<file path="config.mk">
export PLATFORM = asap7
export DESIGN_NAME = filter_frame_sequencer
export DESIGN_NICKNAME = d
export VERILOG_FILES = /design/src/rtl/filter_pkg.sv /design/src/rtl/filter_raster_cnt.sv /design/src/rtl/filter_frame_sequencer.sv
export SDC_FILE = /design/constraint.sdc
export NUM_CORES = 1
export LEC_CHECK = 0
export ABC_AREA = 1
export ABC_CLOCK_PERIOD_IN_PS = 490
export BUFFER_PORTS_ARGS = -buffer_cell BUFx2_ASAP7_75t_R
export CORE_ASPECT_RATIO = 1.2
export CORE_MARGIN = 1.2
export CORE_UTILIZATION = 30
export CORNER = WC
export DETAILED_ROUTE_END_ITERATION = 10
export GPL_TIMING_DRIVEN = 0
export MAX_ROUTING_LAYER = M5
export PLACE_DENSITY = 0.62
export REMOVE_ABC_BUFFERS = 1
export SETUP_SLACK_MARGIN = 15.0
export SYNTH_ARGS = -nofsm -noshare
export SYNTH_HDL_FRONTEND = slang
export SYNTH_SLANG_ARGS = --single-unit
</file>
<file path="constraint.sdc">
# times in ps, capacitances in fF
create_clock -name clk -period 490 [get_ports clk]
set_input_delay 0 -clock clk [delete_from_list [all_inputs] [get_ports clk]]
set_output_delay 0 -clock clk [all_outputs]
set_load 1 [all_outputs]
</file>
<file path="src/rtl/filter_pkg.sv">
// Shared types for the filter frame sequencer: sequencer state, RGB pixel type
// and the kernel border helper.
package filter_pkg;

    typedef enum logic [1:0] {
        StIdle,
        StRun,
        StFlush,
        StDone
    } seq_state_e;

    // RGB 8:8:8
    typedef logic [23:0] pixel_t;

    // Number of zero pixels added on each side of the frame for an odd kernel.
    function automatic int unsigned border_width(input int unsigned kernel_size);
        return (kernel_size - 1) / 2;
    endfunction

endpackage

</file>
<file path="src/rtl/filter_raster_cnt.sv">
// Column/row walker over the zero-padded raster. Reports whether the current
// position is border padding and whether it is the final position.
module filter_raster_cnt #(
    parameter int unsigned WIDTH  = 320,
    parameter int unsigned HEIGHT = 240,
    parameter int unsigned BORDER = 1
) (
    input  logic clk,
    input  logic reset,
    input  logic clear,
    input  logic advance,
    output logic last,
    output logic pad
);

    localparam int unsigned PadW = WIDTH + 2 * BORDER;
    localparam int unsigned PadH = HEIGHT + 2 * BORDER;
    localparam int unsigned ColW = (PadW > 1) ? $clog2(PadW) : 1;
    localparam int unsigned RowW = (PadH > 1) ? $clog2(PadH) : 1;

    localparam logic [ColW-1:0] ColLast = ColW'(PadW - 1);
    localparam logic [RowW-1:0] RowLast = RowW'(PadH - 1);

    logic [ColW-1:0] col_q, col_d;
    logic [RowW-1:0] row_q, row_d;

    // Next position: clear on frame start, otherwise step and wrap on advance.
    always_comb begin
        col_d = col_q;
        row_d = row_q;
        if (clear) begin
            col_d = '0;
            row_d = '0;
        end else if (advance) begin
            if (col_q == ColLast) begin
                col_d = '0;
                row_d = (row_q == RowLast) ? '0 : row_q + 1'b1;
            end else begin
                col_d = col_q + 1'b1;
            end
        end
    end

    // Position registers.
    always_ff @(posedge clk) begin
        if (reset) begin
            col_q <= '0;
            row_q <= '0;
        end else begin
            col_q <= col_d;
            row_q <= row_d;
        end
    end

    assign last = (col_q == ColLast) && (row_q == RowLast);

    // With no border every position is a real pixel.
    if (BORDER == 0) begin : g_no_border
        assign pad = 1'b0;
    end else begin : g_border
        localparam logic [ColW-1:0] ColLo = ColW'(BORDER);
        localparam logic [ColW-1:0] ColHi = ColW'(WIDTH + BORDER);
        localparam logic [RowW-1:0] RowLo = RowW'(BORDER);
        localparam logic [RowW-1:0] RowHi = RowW'(HEIGHT + BORDER);
        assign pad = (row_q < RowLo) || (row_q >= RowHi) ||
                     (col_q < ColLo) || (col_q >= ColHi);
    end

endmodule

</file>
<file path="src/rtl/filter_frame_sequencer.sv">
// Frame sequencer for the 3-channel convolution filter: streams one padded
// frame into the filter, drains it with zero pixels and counts the results.
// Optional FLUSH watchdog: define FILTER_SEQ_TIMEOUT_EN.
module filter_frame_sequencer
    import filter_pkg::*;
#(
    parameter int unsigned WIDTH       = 320,
    parameter int unsigned HEIGHT      = 240,
    parameter int unsigned KERNEL_SIZE = 3,
    parameter int unsigned FLUSH_MAX   = 4096,
    localparam int unsigned PixCntW    = $clog2(WIDTH * HEIGHT + 1)
) (
    input  logic               clk,
    input  logic               reset,
    input  logic               start,
    output logic               busy,
    output logic               done,
    output logic               err,
    input  logic               src_valid,
    output logic               src_ready,
    input  pixel_t             src_data,
    output logic               f_ivalid,
    output pixel_t             f_idata,
    input  logic               f_ovalid,
    input  pixel_t             f_odata,
    output logic               o_valid,
    output pixel_t             o_data,
    output logic [PixCntW-1:0] pix_cnt
);

    localparam int unsigned Border = border_width(KERNEL_SIZE);
    localparam logic [PixCntW-1:0] LastCnt = PixCntW'(WIDTH * HEIGHT - 1);

    seq_state_e         state_q, state_d;
    logic [PixCntW-1:0] pix_cnt_q, pix_cnt_d;
    logic               f_ivalid_q, f_ivalid_d;
    pixel_t             f_idata_q, f_idata_d;
    logic               ras_clear, ras_advance, ras_last, ras_pad;
    logic               in_frame;

`ifdef FILTER_SEQ_TIMEOUT_EN
    localparam int unsigned FlushCntW = (FLUSH_MAX > 1) ? $clog2(FLUSH_MAX) : 1;
    localparam logic [FlushCntW-1:0] FlushLast = FlushCntW'(FLUSH_MAX - 1);
    logic [FlushCntW-1:0] flush_cnt_q, flush_cnt_d;
    logic                 err_q, err_d;
`endif

    filter_raster_cnt #(
        .WIDTH  (WIDTH),
        .HEIGHT (HEIGHT),
        .BORDER (Border)
    ) u_raster (
        .clk     (clk),
        .reset   (reset),
        .clear   (ras_clear),
        .advance (ras_advance),
        .last    (ras_last),
        .pad     (ras_pad)
    );

    assign in_frame = (state_q == StRun) || (state_q == StFlush);

    // Next state, raster stepping, filter input and result counting.
    always_comb begin
        state_d     = state_q;
        pix_cnt_d   = pix_cnt_q;
        f_ivalid_d  = 1'b0;
        f_idata_d   = '0;
        ras_clear   = 1'b0;
        ras_advance = 1'b0;
        src_ready   = 1'b0;
`ifdef FILTER_SEQ_TIMEOUT_EN
        err_d       = err_q;
        flush_cnt_d = (state_q == StFlush) ? flush_cnt_q + 1'b1 : '0;
`endif

        unique case (state_q)
            StIdle: begin
                if (start) begin
                    ras_clear = 1'b1;
                    pix_cnt_d = '0;
`ifdef FILTER_SEQ_TIMEOUT_EN
                    err_d     = 1'b0;
`endif
                    state_d   = StRun;
                end
            end
            StRun: begin
                src_ready = !ras_pad;
                if (ras_pad) begin
                    // Border pixel is generated locally as zero.
                    f_ivalid_d  = 1'b1;
                    ras_advance = 1'b1;
                end else if (src_valid) begin
                    f_ivalid_d  = 1'b1;
                    f_idata_d   = src_data;
                    ras_advance = 1'b1;
                end
                if (ras_advance && ras_last) begin
                    state_d = StFlush;
                end
            end
            StFlush: begin
                // The filter only produces output while it sees input.
                f_ivalid_d = 1'b1;
            end
            StDone: begin
                state_d = StIdle;
            end
            default: begin
                state_d = StIdle;
            end
        endcase

        if (in_frame && f_ovalid) begin
            pix_cnt_d = pix_cnt_q + 1'b1;
            if (pix_cnt_q == LastCnt) begin
                state_d = StDone;
            end
        end

`ifdef FILTER_SEQ_TIMEOUT_EN
        if ((state_q == StFlush) && (state_d != StDone) && (flush_cnt_q == FlushLast)) begin
            err_d   = 1'b1;
            state_d = StDone;
        end
`endif

        // Filter input is idle during the DONE cycle.
        if (state_d == StDone) begin
            f_ivalid_d = 1'b0;
            f_idata_d  = '0;
        end
    end

    // State and output registers.
    always_ff @(posedge clk) begin
        if (reset) begin
            state_q    <= StIdle;
            pix_cnt_q  <= '0;
            f_ivalid_q <= 1'b0;
            f_idata_q  <= '0;
        end else begin
            state_q    <= state_d;
            pix_cnt_q  <= pix_cnt_d;
            f_ivalid_q <= f_ivalid_d;
            f_idata_q  <= f_idata_d;
        end
    end

`ifdef FILTER_SEQ_TIMEOUT_EN
    // Watchdog counter and sticky error flag.
    always_ff @(posedge clk) begin
        if (reset) begin
            flush_cnt_q <= '0;
            err_q       <= 1'b0;
        end else begin
            flush_cnt_q <= flush_cnt_d;
            err_q       <= err_d;
        end
    end

    assign err = err_q;
`else
    assign err = 1'b0;
`endif

    assign busy     = (state_q != StIdle);
    assign done     = (state_q == StDone);
    assign f_ivalid = f_ivalid_q;
    assign f_idata  = f_idata_q;
    assign o_valid  = f_ovalid && in_frame;
    assign o_data   = f_odata;
    assign pix_cnt  = pix_cnt_q;

endmodule

</file>
# [Word-level counts from Yosys, hierarchy flattened]
# Index checks and enable logic that the tools add are counted.
[word_totals] ff_bits=61 elab_cells=57 inputBits=53 output_inout_bits=71
[op_classes] n_eq_ne=7 muxes=18 addsub=3 magnitude_cmp=4 n_reduce_logical=17 bitwise_logic=2
[ops] cell="$mux 17" count=3
[ops] cell="$add 17x1->17 const B" count=1
[ops] cell="$eq 17x17->1 const B" count=1
[ops] cell="$add 9x1->9 const B" count=1
[ops] cell="$eq 9x9->1 const B" count=1
[ops] cell="$ge 9x9->1 const B" count=1
[ops] cell="$lt 9x1->1 const B" count=1
[ops] cell="$mux 9" count=1
[ops] cell="$add 8x1->8 const B" count=1
[ops] cell="$eq 8x8->1 const B" count=1
[ops] cell="$ge 8x8->1 const B" count=1
[ops] cell="$lt 8x1->1 const B" count=1
[ops] cell="$mux 2" count=4
[ops] cell="$mux 8" count=1
[ops] cell="$mux 1" count=7
[ops] cell="$eq 2x2->1 const B" count=3
[ops] cell="$pmux 2 s3" count=1
[ops] cell="$reduce_bool 2->1" count=3
[ops] cell="$reduce_or 5->1" count=1
[ops] cell="$logic_or 1x1->1" count=4
[ops] cell="$reduce_and 2->1" count=2
[ops] cell="$reduce_or 2->1" count=2
[ops] cell="$logic_and 1x1->1" count=3
[ops] cell="$eq 2x1->1 const B" count=1
[ops] cell="other kinds (4)" count=5

# [Depth between registers and ports, before layout]
# Gate-level depths: netlist (run 1).
[depth] ltp_word=13 mapped_depth=11 mapped_depth_nobuf=10

# [Cells and area by module]
# A second synthesis (run 1) with hierarchy kept.
[hier_totals] cells_unflattened=447 hier_area_um2=56.308
[by_module_without_submodules] mod="filter_frame_sequencer" area_each_um2=38.827 n_inst=1 cells_each=309
[by_module_without_submodules] mod="filter_raster_cnt" area_each_um2=17.481 n_inst=1 cells_each=138

# [Worst setup path after synthesis (run 1)]
# No wires, ideal clock.
[synth_timing] path_type="reg2reg" startpoint="register state_q[1]" endpoint="register f_idata_q[10] (netlist: f_idata[10])" period_less_slack_ps=460.1 setup_ps=30.0 arrival_time_ps=430.2 path_slack_ps=29.9 path_buffers=1 stages_incl_launch_ff=9 path_cell_list="DFFHQNx1 -> INVx2 -> NOR2x1 -> OAI21x1 -> INVx2 -> AND4x2 -> AOI21x1 -> BUFx6f -> AND4x2"
[synth_via] elab_chain_len=6 elab_cells_between_ends=14 cone_classes="eq/ne: 4; mux: 5; bitwise: 1; reduce/logical: 4"
[synth_lines] element="from (decl)" line_no="filter_frame_sequencer.sv:34" text="seq_state_e state_q, state_d;"
[synth_lines] element="from (signal assigned)" line_no="filter_frame_sequencer.sv:139" text="state_q <= StIdle;"
[synth_lines] element="from (signal assigned)" line_no="filter_frame_sequencer.sv:144" text="state_q <= state_d;"
[synth_lines] element="$eq 2x2->1, or another cell as far along" line_no="filter_frame_sequencer.sv:77" text="unique case (state_q)"
[synth_lines] element="$pmux 2 s3 or $logic_or 1x1->1 (tied branches)" line_no="filter_frame_sequencer.sv:77, filter_frame_sequencer.sv:61"
[synth_lines] element="$mux 2 or $logic_and 1x1->1 (tied branches)" line_no="filter_frame_sequencer.sv:117, filter_frame_sequencer.sv:115"
[synth_lines] element="$mux 2" line_no="filter_frame_sequencer.sv:115" text="if (in_frame && f_ovalid) begin"
[synth_lines] element="$eq 2x2->1" line_no="filter_frame_sequencer.sv:130" text="if (state_d == StDone) begin"
[synth_lines] element="$reduce_or 5->1 (no line) (*)"
[synth_lines] element="to (signal assigned)" line_no="filter_frame_sequencer.sv:147" text="f_idata_q <= f_idata_d;"
[synth_lines] element="to (decl)" line_no="filter_frame_sequencer.sv:37" text="pixel_t f_idata_q, f_idata_d;"
# Mark *: on every way between the ends. The rest lies on a longest branch, timed or not.
# A chain may end at the register's enable or synchronous reset.

# [Worst setup path after layout (run 1)]
[layout_timing] startpoint="register state_q[0]" endpoint="register f_idata_q[1] (netlist: f_idata[1])"
# Same word-level chain as after synthesis.

==> summary by stage, run 1 <==
Logic synthesis
The proportion of synthesized chip area in sequential cells is 34.6%. The number of register bits inferred by synthesis is 61. After synthesis, the largest family of logic cells by area is simple AND/OR/NAND/NOR gates. The number of distinct library cell variants in the gate-level netlist after synthesis is 28. The number of warning messages in the yosys log is 1.

In the synthesized netlist, the number of instances is 432. Each instance of the synthesized netlist takes up on average 0.119 sq um. The area share of and/or/nand/nor cells after synthesis is 33.0%.

The netlist area before placement is 51.5 sq um. Summing the areas of all xor and xnor instances in the mapped netlist gives 2.49% of the synthesized area. The synthesized netlist devotes 0% of its cell area to adder and majority cells. The area fraction in compound gates after synthesis is 16.5%.

Timing
The smallest clock period supported by the final layout is computed as 458 ps. Setup repair after global routing left no endpoint under its margin. The final critical path takes up 93.5% of the cycle.

The maximum clock rate is 2.18 GHz. Setup violations remaining at the end of the flow were counted as 0. The post-layout worst setup margin is 31.7 ps.

The worst pin sits at a relative slew slack of 31.0%. At the pin with the least slew margin, the transition time is 221 ps. On the final layout, the worst clock skew is 6.24 ps. The final-report hold violation count was 0.

The final count of pins violating max slew is 0.

Place
The sum of net half-perimeters after detailed placement is 786 um. Port buffering added 74 buffers. Prior to clock tree synthesis, the placed netlist has a worst setup slack of -143 ps. The placer congestion estimate is 0.569.

Critical path
The arrival time at the worst endpoint is 526 ps. For the worst flop-to-flop path, the logic depth is 7. The worst setup path is captured at a flop. The buffering stage count on the worst path with inverters included is 2.

The startpoint class of the critical path is a flop. For this run, the slowest stage of the critical path takes 116 ps. The total number of cells along the worst setup path is 7. The required time at the worst-slack endpoint is 558 ps. The critical path goes through NOR2x1 > OAI21x1 > INVx3 > AND4x2 > AOI21x1 > BUFx3 > AND4x1. Grouping stages by cell kind, the critical path spends the most delay in simple AND/OR/NAND/NOR gates. The worst-path maximum fanout is 14. The startpoint-to-endpoint class of the critical path is reg -> reg. The cell with the largest stage delay on the worst path is DFFHQNx1.

Layout
The net count of the finished layout is 622. The layout cell share with drive strength beyond 1 is 44.1%. The most frequent standard cell in the layout excluding fill and tap cells is BUFx2. Leaving out fill and tap cells, the most frequent cells in the layout are BUFx2, INVx1, DFFHQNx1. The number of fill cells in the layout is 738.

The diode insertion count for antenna repair is 0. The signed area change from the synthesized netlist to the final layout is 30.6%.

Route
The total detailed-routing wirelength is 1.22 mm. The via density per instance is 6.03. The DRC violation count after routing is 0. The count of nets left with antenna violations once routing finished came out at 0. The total vias in the final route is 4,090.

The detailed router finished its first iteration with 96 violations. The wire length per cell after detailed routing is 1.79 um. The first-pass iteration count of the detailed router is 4.

GRT
The global router's overall resource usage is 8.07%. The first global-routing pass estimated 1.95 mm of wire. Entering global routing, the biggest net connects 27 pins. The total overflow left after global routing is 0. The number of global-route vias before repair is 4,003.

Clocking
The clock tree root buffer cell is BUFx4. In this run the number of H-tree levels came out at 3. The clock drives 61 sinks.

The number of buffers between clock root and the deepest sink is 2. TritonCTS built the clock tree. The number of clock buffers added by TritonCTS is 9. The clock latency reported for the late side of the worst-skew pair is 91 ps. After clock tree synthesis, the clock-pin slew on the worst setup and hold paths is 34 ps.

Floorplan
The area of the core is 167 sq um. The floorplan step defined a die boundary enclosing 240 sq um. The die span in y is 16.7 um. Measured along the x axis, the die boundary spans 14.4 um. The starting density of the core is 30.9%. The floorplan has 52 rows. Pin placement for this block handled 124 I/O pins.

Hold path
The worst hold path passes through 0 cells. The path class of the tightest hold or removal check is in -> out.

Power
The worst IR drop on VDD is 1.75 mV. The total power consumption of the routed design is 0.289 mW. The standby leakage power is 881 nW. The power per standard cell area is 4300 mW/mm^2.

Job
Across the run, the number of max-cap violations was 0.

Status
The flow ran to the end, and the final reports show no timing, DRC or antenna violations.
cell families after synthesis:
logic type,count (synthesis)
other cells,1
compound gates,77
flops,61
buf+inv,119
xor+xnor,8
simple gates,166
worst register-to-register path: stages, from the launching register on:
cell	delay, ps
DFFHQNx1	116
NOR2x1	53
OAI21x1	44
INVx3	44
AND4x2	57
AOI21x1	27
BUFx3	44
AND4x1	50
cell usage after synthesis:
| cell type | instances | area share (%) |
|---|---|---|
| AOI211x1 | 1 | 0.34 |
| OR2x2 | 4 | 0.68 |
| OAI21x1 | 22 | 5.0 |
| XOR2x2 | 8 | 2.5 |
| AND2x2 | 10 | 1.7 |
| AOI21x1 | 25 | 5.7 |
| NOR3x1 | 3 | 0.93 |
| BUFx2 | 40 | 5.7 |
| NOR2x1 | 45 | 7.6 |
| AND5x1 | 1 | 0.23 |
| AND4x1 | 11 | 2.2 |
| AND4x2 | 20 | 4.5 |
| BUFx6f | 2 | 0.57 |
| BUFx3 | 5 | 0.85 |
| OA211x2 | 3 | 0.68 |
| NAND2x1 | 33 | 5.6 |
| TIELOx1 | 1 | 0.085 |
| AO21x1 | 13 | 2.2 |
| INVx2 | 4 | 0.45 |
| NAND2x2 | 1 | 0.28 |
| OR3x1 | 2 | 0.34 |
| OA21x2 | 12 | 2.4 |
| AOI22x1 | 1 | 0.28 |
| AND3x1 | 16 | 2.7 |
| INVx1 | 68 | 5.8 |
| NAND3x1 | 19 | 5.9 |
| OR5x1 | 1 | 0.23 |
| DFFHQNx1 | 61 | 35 |
through the flow:
step	setup TNS, ps	cell area [sq um]	util, %	hold slack [ps]	instances
floorplan	-1562	47.8	-	-8.68	385
global placement	-4359	56.2	33.7	0.0875	563
detailed placement	-4132	57.0	34.2	0.0875	568
CTS	0	66.8	40.1	0.0875	674
global route	0	67.2	40.3	0.0735	678
finish	0	67.2	40.3	0.0640	678
per-layer routing:
metal	share of wire, %	routed length [um]	vias to the layer above	GRT usage, %
M1	-	-	1645	-
M6	0	0	0	-
M3	47	573	192	12.1
M2	37	455	2167	12.9
M7	0	0	-	-
M5	5.5	67	0	2.65
M4	9.8	119	86	2.66
report_power, final:
group	switching (mW)	internal, mW	total (mW)
registers	0.000600	0.116	0.117
clock network	0.0486	0.0923	0.141
logic	0.0154	0.0152	0.0313
cell type report:
| cell class | instances | area, sq um | area share, % |
|---|---|---|---|
| multi-input combinational | 253 | 27.1 | 40.3 |
| sequential | 61 | 17.8 | 26.5 |
| clock buffer | 13 | 2.67 | 3.97 |
| clock inverter | 3 | 0.262 | 0.390 |
| timing repair buffer | 171 | 13.1 | 19.5 |
| tie | 1 | 0.0437 | 0.0651 |
| inverter | 72 | 3.25 | 4.84 |
| tap | 104 | 3.03 | 4.51 |
registers in the layout, summed over array words and instances, names as in the netlist:
name / count
f_idata: 24
pix_cnt: 17
u_raster.col_q: 9
u_raster.row_q: 8
state_q: 2
f_ivalid: 1
worst paths after layout:
| path | start | slack (ps) | end |
|---|---|---|---|
| worst max-delay path | state_q[0]$_SDFF_PP0_ | 32 | f_idata[1]$_SDFF_PP0_ |
| worst min-delay path | f_odata[15] | 0.06 | o_data[15] |
| worst max register to register | state_q[0]$_SDFF_PP0_ | 32 | f_idata[1]$_SDFF_PP0_ |
| worst min register to register | pix_cnt[0]$_SDFFE_PP0P_ | 106 | pix_cnt[0]$_SDFFE_PP0P_ |
what timing repair did:
| action | CTS | global route |
|---|---|---|
| setup endpoints to repair | 45 | 23 |
| setup buffers | 10 | 4 |
| resized for setup | 5 | 0 |
| pin swaps | 3 | 1 |
| hold buffers | 78 | 0 |
| cloned | 2 | 0 |
| hold endpoints to repair | 31 | 0 |
(Power assumes the default switching activity.)
==> inputs of run 2 (changes only) <==
ABC_AREA = unset   (was 1)
PLACE_DENSITY = 0.63   (was 0.62)
==> run 2 against run 1 <==
Effect of this change: synthesized cell count down 15%; sequential share of layout area up 3.8 points; total power down 24%; maximum frequency down 5.5%; clock skew down 1.1 ps; critical path type unchanged.
==> summary by stage, run 2 <==
GRT
The number of global-route vias before repair is 3,603. The largest net degree at the start of global routing is 18. Summed over all layers, the global routing overflow is 0. The global router's overall resource usage is 7.94%.

The global-route wire length before repair is 1.66 mm.

Floorplan
For this configuration, the core starts out at a cell density of 30.8%. The die is 13.6 um wide. The area of the core is 147 sq um. The count of boundary I/O pins is 124. The die span in y is 15.9 um. The die covers 216 sq um.

The number of placement rows is 49.

Layout
The layout cell share with drive strength beyond 1 is 51.5%. Once layout is complete, the cells apart from fillers number 607. The most frequent standard cell in the layout excluding fill and tap cells is BUFx2. The number of flip-flops under the largest register name is 24.

The final layout net count is 559. The signed area change from the synthesized netlist to the final layout is 29.9%. With fillers left out, the area of the finished cells amounts to 58.8 sq um.

Leaving out fill and tap cells, the most frequent cells in the layout are BUFx2, DFFHQNx1, INVx1. The fraction of the core area covered by cells at the end of the flow is 39.9%. The diode insertion count for antenna repair is 0.

Timing
At the pin with the least slew margin, the transition time is 163 ps. The final-report hold violation count is 0. The post-layout worst setup margin is 4.80 ps. The final count of pins violating max slew is 0. For this run, the top clock speed supported by timing is 2.06 GHz.

The worst pin sits at a relative slew slack of 49.0%. For the final database, setup skew stands at 5.12 ps. The final critical-path share of the clock period is 99.0%.

In the final timing run, aggregate negative setup slack is 0 ps. The final period demand of the worst path is 485 ps. Setup violations remaining at the end of the flow were counted as 0. Setup repair after global routing could not meet its margin everywhere.

Logic synthesis
The number of different library cells used by synthesis comes to 33. The most repeated cell in the gate-level netlist after synthesis is DFFHQNx1. The netlist area before placement is 45.3 sq um. For this run, the number of Yosys warnings is 1. The area share of and/or/nand/nor cells after synthesis is 32.5%. The most used flip-flop cell after synthesis is DFFHQNx1.

Synthesis handed over a netlist of 367 instances. The area fraction in compound gates after synthesis is 12.9%. The dominant combinational cell family by area after synthesis is simple AND/OR/NAND/NOR gates. After synthesis, the share of flip-flops with an asynchronous set or reset is 0%. After synthesis, the most frequently instantiated cells are DFFHQNx1, INVx1, BUFx2. The post-synthesis share of cell area spent on full adders, half adders and majority gates is 0%. Ranked by total cell area, the synthesized netlist is headed by DFFHQNx1, AND2x4, BUFx2. The share of the synthesized netlist area taken by xor and xnor gates is 1.77%. Each instance of the synthesized netlist takes up on average 0.123 sq um.

DFFHQNx1 takes more of the synthesized area than any other cell. The area share of the leading cell type in the synthesized netlist is 39.3%. The proportion of synthesized chip area in sequential cells is 39.3%.

Counting flops and latches in the post-synthesis netlist gives 61.

Route
Wires add up to 1.08 mm. The via density per instance is 5.86. The first-pass iteration count of the detailed router is 4.

Dividing the detail-routed wire length by the instance count gives 1.78 um. In this run, the number of DRC markers left after iteration 0 of detailed routing was 89. The number of nets still failing antenna checks after routing is 0.

For this block, the via count after detailed routing is 3,557. After detailed routing, the number of remaining DRC violations is 0.

Clocking
The count of H-tree levels built during CTS is 3. Clock latency on the worst-skew pair, taken at its later pin, is 88 ps. The CTS tree is built. The clock edge transition at the registers on the reported setup and hold paths is 30 ps. The cell sitting at the root of the clock tree is a BUFx4. The number of sinks handled by clock tree synthesis is 61. The number of buffers between clock root and the deepest sink is 2. Clock tree synthesis inserted a total of 9 buffers.

Power
The standby leakage power is 827 nW. The worst IR drop on VDD is 2.90 mV. The power per standard cell area is 3760 mW/mm^2.

Critical path
The beginning of the worst register-to-register path is pix_cnt[1]$_SDFFE_PP0P_. The startpoint class of the critical path is a flop. The buffering stage count on the worst path with inverters included is 0. Traced cell by cell, the critical path runs through OR3x1 > OR4x1 > OR3x2 > OR5x2 > AND4x2 > AND2x4. At the worst endpoint, the required time is 576 ps. For the worst setup path, the data arrival time is 571 ps.

On the worst path, the slowest cell contributes a delay of 110 ps. The element type at the critical path end is a flop. The setup path with the least slack is of type reg -> reg.

The family of cells with the greatest summed delay on the critical path is simple AND/OR/NAND/NOR gates. Of all nets on the critical path, the largest fanout is 7. The origin of the worst setup path is pix_cnt[1]$_SDFFE_PP0P_. The cell with the largest stage delay on the worst path is OR5x2.

Place
Timing analysis after detailed placement gives a worst setup slack of -130 ps. The count of buffers inserted at the top-level ports is 74. The sum of net half-perimeters after detailed placement is 688 um. The number of placed instances, taps included, is 498. In this run the cell area measured after placement is 50.1 sq um. The placer congestion estimate is 0.577.

Hold path
In this run the most critical hold path is launched from f_odata[15]. The worst hold path belongs to the class in -> out.

Status
The flow ran to the end, and the final reports show no timing, DRC or antenna violations.

Job
Max-cap violations in this run came to 0.
-- run 2: cell count changes in the layout (fill, tap and decap cells not counted), moves of 18 or more --
cell,change
NAND3x1,-18
NAND2x1,-18
NOR2x1,-31
AOI21x1,-18
OR3x1,+22
AND2x4,+20
-- run 2: where the power goes --
part           switching [mW]  internal, mW
Clock                  0.0398        0.0391
Combinational          0.0114        0.0130
Sequential           0.000555         0.117
Total                  0.0518         0.169
-- run 2: layout make-up --
type,instances,area (sq um)
fill,683,88.4
clock buffer,13,1.39
inverter,60,2.64
sequential,61,17.8
clock inverter,1,0.0729
timing repair buffer,166,12.1
multi-input combinational,207,21.9
tie,1,0.0437
tap,98,2.86
-- run 2: stage by stage --
stage	hold slack, ps	total power [mW]
5_1_grt	0.0721	0.228
2_1_floorplan	-8.68	0.131
4_1_cts	0.0875	0.222
3_5_place_dp	0.0875	0.137
3_3_place_gp	0.0875	0.137
6_report	0.0591	0.221
-- run 2: metal layers --
layer,vias up,GRT usage [%],routed length (um)
M7,-,-,0
M6,0,-,0
M5,0,3.01,96
M4,112,3.51,112
M3,150,12.5,515
M2,1838,10.8,354
M1,1457,-,-
-- run 2: cell families after synthesis --
logic type | count (synthesis)
other | 1
AO/OA/AOI/OAI | 54
buffers and inverters | 101
flip-flops | 61
AND/OR/NAND/NOR | 145
XOR/XNOR | 5
-- run 2: path summary, 6_finish.rpt --
path	end	slack (ps)	depth (start not counted)
worst max-delay path	f_idata[5]$_SDFF_PP0_	5	6
worst min-delay path	o_data[15]	0.06	0
worst max register to register	f_idata[5]$_SDFF_PP0_	5	6
worst min register to register	pix_cnt[16]$_SDFFE_PP0P_	102	1
-- run 2: what timing repair did --
item,4_1_cts,5_1_grt
pin swaps,7,7
endpoints found under the setup margin,39,28
hold buffers,77,0
resized for setup,7,2
endpoints found under the hold margin,34,0
setup buffers,13,2
gates cloned,3,0
==> inputs of run 3 (changes only) <==
HOLD_SLACK_MARGIN = 15.0   (was unset)
==> run 3 against run 2 <==
Effect of this change: register-to-register slack worse by 2 ps; final cell count up 5.6%; die area unchanged; worst setup slack worse by 1.7 ps; worst hold slack better by 17 ps; sequential share of layout area down 1.2 points; critical path type unchanged; critical endpoint is now f_idata[11]$_SDFF_PP0_; largest power group unchanged.
==> summary by stage, run 3 (synthesis results as in run 2) <==
Status
The flow ran to the end, and the final reports show no timing, DRC or antenna violations.

Floorplan
The die covers 216 sq um. The starting density of the core is 30.8%. For this design the top-level I/O count stands at 124. After floorplanning, the core was divided into 49 placement rows. The die span in y is 15.9 um. The die is 13.6 um wide. The region available for standard cell placement spans 147 sq um.

Route
The first-pass iteration count of the detailed router is 4. The first routing iteration left 75 violations. The count of nets left with antenna violations once routing finished came out at 0.

After detailed routing, the average wire length per cell comes to 1.80 um. The via density per instance is 5.98. The total detailed-routing wirelength is 1.16 mm.

The total vias in the final route is 3,836. The DRC violation count after routing is 0.

Timing
The maximum clock skew at final layout is 5.82 ps. The actual slew at the worst max-slew pin is 165 ps. The final period demand of the worst path is 487 ps. Timing would allow up to 2.05 GHz. Setup repair after global routing could not meet its margin everywhere.

Setup violations remaining at the end of the flow were counted as 0. The final count of pins violating max slew is 0. The final-report hold violation count was 0. Headroom to the max-slew limit came out at 48.5%.

The smallest hold slack is 16.7 ps. The final critical-path share of the clock period is 99.4%.

Critical path
The origin of the worst setup path is pix_cnt[0]$_SDFFE_PP0P_. STA classifies the critical path endpoint as a flop. The worst setup path is launched from a flop. In this run the critical register-to-register path is launched from pix_cnt[0]$_SDFFE_PP0P_.

Of all nets on the critical path, the largest fanout is 7. The largest single stage delay on the critical path is 110 ps. For the worst setup path, the data arrival time is 571 ps. The slowest stage of the critical path is the OR5x2 cell. The startpoint-to-endpoint class of the critical path is reg -> reg. The signal on the critical path passes through OR3x1 > OR4x1 > OR3x2 > OR5x2 > AND4x2 > AND2x4. Data on the critical path is required at its endpoint by 574 ps.

Layout
The finished cells cover 61.3 sq um. The post-route netlist has 54.5% of its cells at a drive strength greater than 1. 0 antenna diodes ended up in the layout.

The net count of the finished layout is 593. The number of flip-flops under the largest register name is 24. Excluding fillers, the count of instances in the completed layout stands at 641. The top cell types in the final layout, fill and taps aside, are BUFx2, DFFHQNx1, INVx1. The most frequent standard cell in the layout excluding fill and tap cells is BUFx2.

The signed area change from the synthesized netlist to the final layout is 35.3%.

Hold path
The class of the worst hold path is in -> reg. The startpoint identified for the worst hold timing path is reset.

Clocking
The clock edge transition at the registers on the reported setup and hold paths is 31 ps. CTS built an H-tree with a depth of 3. The number of CTS-inserted buffers is 9. For this design, the sink count on the clock tree is 61. TritonCTS built the clock tree. The tree is rooted in a BUFx4. The number of buffers between clock root and the deepest sink is 2. At the later pin of the worst-skew pair, clock insertion delay measures 88 ps.

GRT
The global-route congestion overflow total is 0. In the global route stage, overall resource usage came out at 8.36%. Entering global routing, the biggest net connects 18 pins. The global-route wire length before repair is 1.75 mm. The number of global-route vias before repair is 3,786.

Power
IR analysis of the VDD net gives a maximum drop of 2.89 mV. The power per standard cell area is 3690 mW/mm^2. The clock network fraction of design power is 35.0%. The sequential group share of total power is 51.9%. The internal portion of the total power is 0.171 mW. For this design the static power due to leakage is 860 nW. The switching part of the total is 23.8%. The relative contribution of combinational cells to total power is 13.1%. In this run the power spent charging and discharging nets is 0.0538 mW.

Place
The sum of net half-perimeters after detailed placement is 688 um. Input and output buffers added on the ports amount to 74. The placer congestion estimate is 0.577.

In this run the cell area measured after placement is 50.1 sq um. The post-placement cell count is 498.

Job
The reported max-cap violation count is 0.
==> run 3: cell types whose count changed in the layout (fill, tap and decap cells not counted), sizes merged <==
cell	change
BUF	+34
==> run 3: worst max-delay path: cells and delay by family, from the launching register on <==
kind	cells	cell delay, ps
AND/OR/NAND/NOR	6	393
flip-flops	1	86
==> run 3: layer usage <==
layer / global-route usage [%] / share of wire [%] / wire [um]
M7: - / 0 / 0
M6: - / 0 / 0
M5: 3.54 / 8.8 / 102
M4: 2.49 / 7.3 / 85
M3: 13.5 / 51 / 585
M2: 11.8 / 33 / 384
==> run 3: what timing repair did <==
action / 4_1_cts / 5_1_grt
endpoints found under the setup margin: 39 / 28
resized for setup: 7 / 2
hold buffers: 104 / 7
pin swaps: 7 / 8
endpoints found under the hold margin: 60 / 7
setup buffers: 13 / 2
cloned: 3 / 0
==> run 3: through the flow <==
step | power [mW] | TNS [ps] | setup WS, ps | util [%]
floorplan | 0.131 | -1792 | -76.3 | -
global placement | 0.137 | -3311 | -123 | 34.0
detailed placement | 0.137 | -3530 | -130 | 34.0
CTS | 0.225 | -3.35 | -0.918 | 41.1
global route | 0.233 | -47.2 | -5.61 | 41.6
finish | 0.226 | 0 | 3.06 | 41.6
==> run 3: cell type report <==
| class | instances | area [sq um] |
|---|---|---|
| fill | 697 | 85.9 |
| multi-input combinational | 207 | 21.9 |
| sequential | 61 | 17.8 |
| timing repair buffer | 200 | 14.6 |
| tap | 98 | 2.86 |
| inverter | 60 | 2.64 |
| clock buffer | 13 | 1.39 |
| clock inverter | 1 | 0.0729 |
| tie | 1 | 0.0437 |
==> run 3: worst paths after layout <==
check                        endpoint  slack, ps  cells past startpoint
max            f_idata[11]$_SDFF_PP0_          3                      6
min reg2reg  pix_cnt[16]$_SDFFE_PP0P_        102                      1
min           pix_cnt[8]$_SDFFE_PP0P_         17                      5
max reg2reg    f_idata[11]$_SDFF_PP0_          3                      6
==> run 3: power groups by stage <==
stage               combinational (mW)  clock [mW]  sequential (mW)
CTS                             0.0283      0.0798            0.117
global route                    0.0310      0.0846            0.117
floorplan                      0.00894           0            0.122
global placement                0.0147           0            0.122
finish                          0.0297      0.0792            0.117
detailed placement              0.0149           0            0.122
